==> config.mk <==
export PLATFORM = asap7
export DESIGN_NAME = execute_stage
export DESIGN_NICKNAME = d
export VERILOG_FILES = /design/src/rtl/exec_pkg.sv /design/src/rtl/vector_lane_alu.sv /design/src/rtl/execute_stage.sv
export SDC_FILE = /design/constraint.sdc
export NUM_CORES = 2
export LEC_CHECK = 0
export BUFFER_PORTS_ARGS = -buffer_cell BUFx2_ASAP7_75t_R
export CAP_MARGIN = 10
export CORE_AREA = 1 1 31.1 37.3
export CORNER = BC
export CTS_BUF_LIST = BUFx2_ASAP7_75t_R
export CTS_CLUSTER_DIAMETER = 10
export DETAILED_ROUTE_END_ITERATION = 6
export DIE_AREA = 0 0 32.1 38.3
export PLACE_DENSITY = 0.75
export SLEW_MARGIN = 40
export SYNTH_ARGS = -nofsm -noshare
export SYNTH_HDL_FRONTEND = slang
export SYNTH_SLANG_ARGS = --single-unit
==> constraint.sdc <==
# times in ps, capacitances in fF
create_clock -name clk -period 850 [get_ports clk]
set_input_delay 170 -clock clk [delete_from_list [all_inputs] [get_ports clk]]
set_output_delay 170 -clock clk [all_outputs]
set_load 2 [all_outputs]
==> src/rtl/exec_pkg.sv <==
// Shared types and sizing for the SIMD execute stage.
package exec_pkg;

    localparam int unsigned VEC_SIZE = 4;
    localparam int unsigned REG_SIZE = 16;
    localparam int unsigned SHAMT_W  = $clog2(REG_SIZE);
    localparam int unsigned LANE_W   = $clog2(VEC_SIZE);
    localparam int unsigned OP_W     = 4;

    typedef enum logic [OP_W-1:0] {
        OP_ADD   = 4'd0,
        OP_SUB   = 4'd1,
        OP_AND   = 4'd2,
        OP_OR    = 4'd3,
        OP_XOR   = 4'd4,
        OP_SLL   = 4'd5,
        OP_SRL   = 4'd6,
        OP_PASSB = 4'd7,
        OP_MUL   = 4'd8
    } alu_op_e;

    typedef enum logic {
        ST_IDLE = 1'b0,
        ST_MUL  = 1'b1
    } exec_state_e;

    typedef logic [VEC_SIZE-1:0][REG_SIZE-1:0] vec_t;

    // Memory/writeback controls carried alongside the result
    typedef struct packed {
        logic       writeEnable;
        logic       writeMemFrom;
        logic [1:0] writeRegFrom;
    } wb_ctrl_t;

endpackage

==> src/rtl/vector_lane_alu.sv <==
// Combinational single-lane ALU for all single-cycle ops; MUL and undefined opcodes yield 0.
module vector_lane_alu
    import exec_pkg::*;
(
    input  alu_op_e              op,
    input  logic [REG_SIZE-1:0]  a,
    input  logic [REG_SIZE-1:0]  b,
    input  logic [SHAMT_W-1:0]   shamt,
    output logic [REG_SIZE-1:0]  result
);

    always_comb begin
        result = '0;
        case (op)
            OP_ADD:   result = a + b;
            OP_SUB:   result = a - b;
            OP_AND:   result = a & b;
            OP_OR:    result = a | b;
            OP_XOR:   result = a ^ b;
            OP_SLL:   result = a << shamt;
            OP_SRL:   result = a >> shamt;
            OP_PASSB: result = b;
            default:  result = '0;
        endcase
    end

endmodule

==> src/rtl/execute_stage.sv <==
// Vector execute stage: lane-parallel single-cycle ALU plus an iterative
// one-lane-per-cycle multiplier, feeding a registered output bank.
module execute_stage
    import exec_pkg::*;
(
    input  logic                               clk,
    input  logic                               reset,
    input  logic                               valid_in,
    output logic                               ready_out,
    input  logic                               flush,
    input  logic [OP_W-1:0]                    op,
    input  logic [VEC_SIZE-1:0][REG_SIZE-1:0]  srcA,
    input  logic [VEC_SIZE-1:0][REG_SIZE-1:0]  srcB,
    input  logic [REG_SIZE-1:0]                imm_in,
    input  logic                               writeEnable_in,
    input  logic                               writeMemFrom_in,
    input  logic [1:0]                         writeRegFrom_in,
    output logic                               valid_out,
    output logic [VEC_SIZE-1:0][REG_SIZE-1:0]  aluResult,
    output logic [VEC_SIZE-1:0][REG_SIZE-1:0]  aluOperand1,
    output logic [VEC_SIZE-1:0][REG_SIZE-1:0]  aluOperand2,
    output logic [REG_SIZE-1:0]                imm,
    output logic                               writeEnable,
    output logic                               writeMemFrom,
    output logic [1:0]                         writeRegFrom
);

    exec_state_e          state, stateNext;
    logic [LANE_W-1:0]    laneCnt, laneCntNext;
    logic                 latchMul, loadAlu, loadMul;

    vec_t                 laneOut;
    vec_t                 mulA, mulB, mulBuf, mulVec;
    logic [REG_SIZE-1:0]  mulImm;
    logic [REG_SIZE-1:0]  mulLane;
    wb_ctrl_t             mulCtrl, ctrlIn, wbCtrl;

    assign ctrlIn    = '{writeEnable: writeEnable_in, writeMemFrom: writeMemFrom_in,
                         writeRegFrom: writeRegFrom_in};
    assign ready_out = (state == ST_IDLE);

    for (genvar i = 0; i < VEC_SIZE; i++) begin : gLane
        vector_lane_alu uLaneAlu (
            .op     (alu_op_e'(op)),
            .a      (srcA[i]),
            .b      (srcB[i]),
            .shamt  (imm_in[SHAMT_W-1:0]),
            .result (laneOut[i])
        );
    end

    // Shared multiplier; only the low REG_SIZE bits of the product are kept
    assign mulLane = REG_SIZE'(mulA[laneCnt] * mulB[laneCnt]);

    always_comb begin
        stateNext   = state;
        laneCntNext = laneCnt;
        latchMul    = 1'b0;
        loadAlu     = 1'b0;
        loadMul     = 1'b0;
        mulVec      = mulBuf;
        mulVec[laneCnt] = mulLane;

        if (flush) begin
            stateNext   = ST_IDLE;
            laneCntNext = '0;
        end else begin
            case (state)
                ST_IDLE: begin
                    if (valid_in) begin
                        if (op == OP_MUL) begin
                            stateNext   = ST_MUL;
                            laneCntNext = '0;
                            latchMul    = 1'b1;
                        end else begin
                            loadAlu = 1'b1;
                        end
                    end
                end
                ST_MUL: begin
                    if (laneCnt == LANE_W'(VEC_SIZE - 1)) begin
                        stateNext   = ST_IDLE;
                        laneCntNext = '0;
                        loadMul     = 1'b1;
                    end else begin
                        laneCntNext = laneCnt + LANE_W'(1);
                    end
                end
                default: stateNext = ST_IDLE;
            endcase
        end
    end

    always_ff @(posedge clk or negedge reset) begin
        if (!reset) begin
            state   <= ST_IDLE;
            laneCnt <= '0;
        end else begin
            state   <= stateNext;
            laneCnt <= laneCntNext;
        end
    end

    // Multiply operand latch, lane accumulator and output bank
    always_ff @(posedge clk or negedge reset) begin
        if (!reset) begin
            mulA        <= '0;
            mulB        <= '0;
            mulImm      <= '0;
            mulCtrl     <= '0;
            mulBuf      <= '0;
            valid_out   <= 1'b0;
            aluResult   <= '0;
            aluOperand1 <= '0;
            aluOperand2 <= '0;
            imm         <= '0;
            wbCtrl      <= '0;
        end else begin
            valid_out <= loadAlu | loadMul;
            if (latchMul) begin
                mulA    <= srcA;
                mulB    <= srcB;
                mulImm  <= imm_in;
                mulCtrl <= ctrlIn;
            end
            if (state == ST_MUL && !flush) begin
                mulBuf <= mulVec;
            end
            if (loadAlu) begin
                aluResult   <= laneOut;
                aluOperand1 <= srcA;
                aluOperand2 <= srcB;
                imm         <= imm_in;
                wbCtrl      <= ctrlIn;
            end else if (loadMul) begin
                aluResult   <= mulVec;
                aluOperand1 <= mulA;
                aluOperand2 <= mulB;
                imm         <= mulImm;
                wbCtrl      <= mulCtrl;
            end
        end
    end

    assign writeEnable  = wbCtrl.writeEnable;
    assign writeMemFrom = wbCtrl.writeMemFrom;
    assign writeRegFrom = wbCtrl.writeRegFrom;

endmodule

==> summary.md <==
| Metric | Value |
|---|---|
| # rows | `approximately 130` |
| Final Non-Filler Cells | `~5200` |
| Slew @ Worst Pin | `between 200 and 250 ps` |
| Cell variety after synth | `46` |
| R2r endpoint | `aluResult[63]` |
| Final Net Count | `a little over 5000` |
| Status | `completed` |
| Internal Power | `about 0.0018 W` |
| Fmax | `about 1.3 GHz` |
| Reg2reg start | `laneCnt[0]` |
| DP Cell Count | `slightly above 5000` |
| Die Ht | `roughly 38 microns` |
| GP Congestion | `approximately 0.66` |
| Post-Synthesis Cell Area | `roughly 540 sq um` |
| Commonest non-fill, non-tap cell in the layout | `AO21x1` |
| CP Data Arrival Time | `around 870 ps` |
| Top Ports | `370` |
| Reg power frac | `27.8%` |
| Worst-path clk slew | `roughly 21 ps` |
| Combinational share of power | `about 57%` |
| Kind of critical path | `reg2reg` |
| P_sw | `0.001322 W` |
| WP data required | `slightly above 900 ps` |
| M3 Wirelength | `a little under 9000 microns` |
| P per Cell Area | `5324 nW/um^2` |
| Sw frac | `between 40% and 50%` |
| Clock period minus worst slack | `between 700 and 800 ps` |
| Syn Inst Count | `around 4300` |
| Via count | `about 46000` |
| Number of global-route vias before repair | `38935` |
| Die ar. | `~1200 sq um` |
| Port bufs | `roughly 370` |
| CP startpoint kind | `register` |
| Routed Antenna Nets | `0` |
| Ant diodes | `0` |
| Chip width | `32.10 microns` |
| MaxCap Viol Count | `0` |
| Clock root buffer | `BUFx2` |
| Commonest non-fill, non-tap cells in the layout | `AO21x1, INVx1, BUFx2` |
| Core outline area | `1086 sq um` |
| Wire length on M4 | `~3300 microns` |
| DRT iter0 DRCs | `a little over 2000` |
| Top post-synthesis cells by area | `DFFASRHQNx1, AO21x1, BUFx2` |
| Synth area leader | `DFFASRHQNx1` |
| Final WL | `between 15000 and 20000 microns` |
| #FFs+latches synth | `between 400 and 500` |
| CP endpoint kind | `register` |
| Setup TNS | `0 ps` |
| VDD IR-drop max | `roughly 4500 uV` |
| RSZ-0062 raised after global routing | `no` |
| First-pass GRT wire length | `roughly 25000 microns` |
| Fin. Hold Viols | `0` |
| Setup Viol. Count Final | `0` |
| Via density | `slightly below 9` |
| Share of the synthesized area in the top cell type | `28.95%` |
| CTS Hold Bufs | `0` |
| Setup bufs post-CTS | `0` |
| Clock latency at the later pin of the worst-skew pair | `roughly 90 ps` |
| Hold Path Class | `reg2reg` |
| DRC | `0` |
| Tcrit/Tclk final | `between 90% and 100%` |
| Total GRT Usage | `~17%` |
| Cells on Worst Hold Path | `1` |
| # resized after CTS | `0` |
| # H-tree levels | `3` |
| Largest net degree at the start of global routing | `around 130` |
| DRT M2 WL | `approximately 4800 microns` |
| GRT overflow | `0` |
| WHS Endpoint | `aluResult[36]` |
| YS warnings | `1` |
| Drt first pass iters | `6` |
| Post-DP HPWL | `14050 microns` |
| Worst-path fanout max | `40` |
| Maximum root-to-sink buffer count | `3` |
| # fillers | `between 5000 and 6000` |
| Depth of the worst register-to-register path | `24` |
| Clk_skew | `between 10 and 15 ps` |
| Clock sinks | `roughly 400` |
| Max-slew violation count | `0` |
| Initial Util | `a little under 50%` |
| Part of the Yosys area used for sequential elements | `roughly 29%` |
| Clk pwr share | `15.0%` |
| Syn avg cell area | `0.1242 sq um` |
| Register-to-register setup slack | `53 ps` |
| Max_slew headroom | `36.12%` |
| Area Overhead vs Synth | `7.801%` |
| TritonCTS clock tree | `done` |
| Origin of the worst min-delay path | `aluResult[36]` |
| Lkg Pwr | `327.8 nW` |
| Num CTS Buffers | `74` |
| Drt wl/cell | `around 3.5 microns` |
| Share of layout cells above drive strength 1 | `around a third` |
## state kept, by name (all words and copies together) (netlist names), 2 cells and up
| register | cells |
|---|---|
| aluOperand1 | 64 |
| aluOperand2 | 64 |
| aluResult | 64 |
| mulA | 64 |
| mulB | 64 |
| mulBuf | 48 |
| imm | 16 |
| mulImm | 16 |
| mulCtrl | 4 |
| laneCnt | 2 |
| writeRegFrom | 2 |
## logic make-up (layout without fill, tap and decap cells)
family / Yosys count / count (layout) / share of synthesized area, %
adder cells (fa/ha/maj): 164 / 164 / 5.191
AO/OA/AOI/OAI: 1400 / 1400 / 28.92
other: 1 / 412 / 0.008107
buffers and inverters: 953 / 1077 / 10.18
flip-flops: 412 / 412 / 28.95
AND/OR/NAND/NOR: 1149 / 1149 / 18.84
XOR/XNOR: 266 / 266 / 7.923
## metal layers
layer / vias to the layer above / global-route usage [%] / share of wire, %
M1: 15360 / - / -
M2: 25191 / 33.81 / 26
M3: 5072 / 34.56 / 48
M4: 814 / 8.433 / 18
M5: 21 / 7.383 / 7.1
M6: 4 / 0 / 0.10
M7: - / 0 / 0.011
## Yosys cell counts, drive strengths merged
master	count
OA21	113
TIEHI	1
FA	89
AO22	20
AOI211	11
AO221	165
OR2	106
NAND3	4
INV	519
XOR2	85
AOI21	64
AO222	14
OA211	180
AND2	286
OA33	16
AO211	5
AND5	1
NAND2	216
AO21	544
AO32	165
MAJ	75
OR5	8
AOI22	4
AND4	6
OAI22	34
OA222	2
AO31	4
DFFASRHQN	412
OR3	78
AND3	174
OA31	6
OA22	6
NOR3	1
AO33	1
OR4	28
OA221	1
NOR2	241
OAI21	45
XNOR2	181
BUF	434
## critical path, stage by stage, from the launching register on
cell         delay (ps)
DFFASRHQNx1          84
BUFx6f               35
NAND2x1              10
OA211x2              27
AO21x1               43
NAND2x1              24
FAx1                 51
FAx1                 50
OR3x1                26
INVx1                14
FAx1                 52
XOR2x2               33
FAx1                 49
MAJx2                28
MAJx2                22
MAJx2                21
MAJx2                22
MAJx2                21
MAJx2                22
MAJx2                21
MAJx2                20
XNOR2x2              25
OR2x2                22
NAND2x1              10
AO222x2              25
## how the worst max path moves through the flow
stage	start	end	depth (start not counted)
floorplan	laneCnt[0]	aluResult[63]	28
global route	laneCnt[0]	aluResult[63]	25
CTS	laneCnt[0]	aluResult[63]	25
global placement	laneCnt[0]	aluResult[63]	25
detailed placement	laneCnt[0]	aluResult[63]	25
finish	laneCnt[0]	aluResult[63]	24
## area by class of cell
class                   instances  area [sq um]  share of cell area, %
clock buffers                 106         7.727                  1.329
clock inverters                24         1.604                 0.2757
inverters                     519         22.74                  3.910
multi-input cells            2979         328.9                  56.54
flip-flops and latches        412         156.2                  26.85
well taps                     336         9.798                  1.684
tie cells                     412         18.02                  3.098
repair buffers                428         36.70                  6.309
## power by group through the flow
stage / Combinational [W] / Clock (W) / Sequential, W
detailed placement: 0.00175 / 0 / 0.000874
floorplan: 0.00146 / 0 / 0.000854
global placement: 0.00173 / 0 / 0.000873
CTS: 0.00175 / 0.000460 / 0.000857
finish: 0.00177 / 0.000466 / 0.000860
global route: 0.00182 / 0.000489 / 0.000863
## through the flow
| step | area [sq um] | setup slack (ps) | hold slack [ps] | utilization (%) | power (W) |
|---|---|---|---|---|---|
| after floorplan | 557.5 | 128.2 | 37.27 | - | 0.002315 |
| after global placement | 566.7 | 91.06 | 38.66 | 52.17 | 0.002606 |
| after detailed placement | 567.9 | 78.66 | 39.05 | 52.28 | 0.002623 |
| after CTS | 577.2 | 67.72 | 39.01 | 53.14 | 0.003068 |
| after global routing | 581.7 | 31.19 | 39.41 | 53.55 | 0.003177 |
| final | 581.7 | 53.29 | 38.57 | 53.55 | 0.003097 |
No activity file was read; power rests on OpenSTA's default activity.
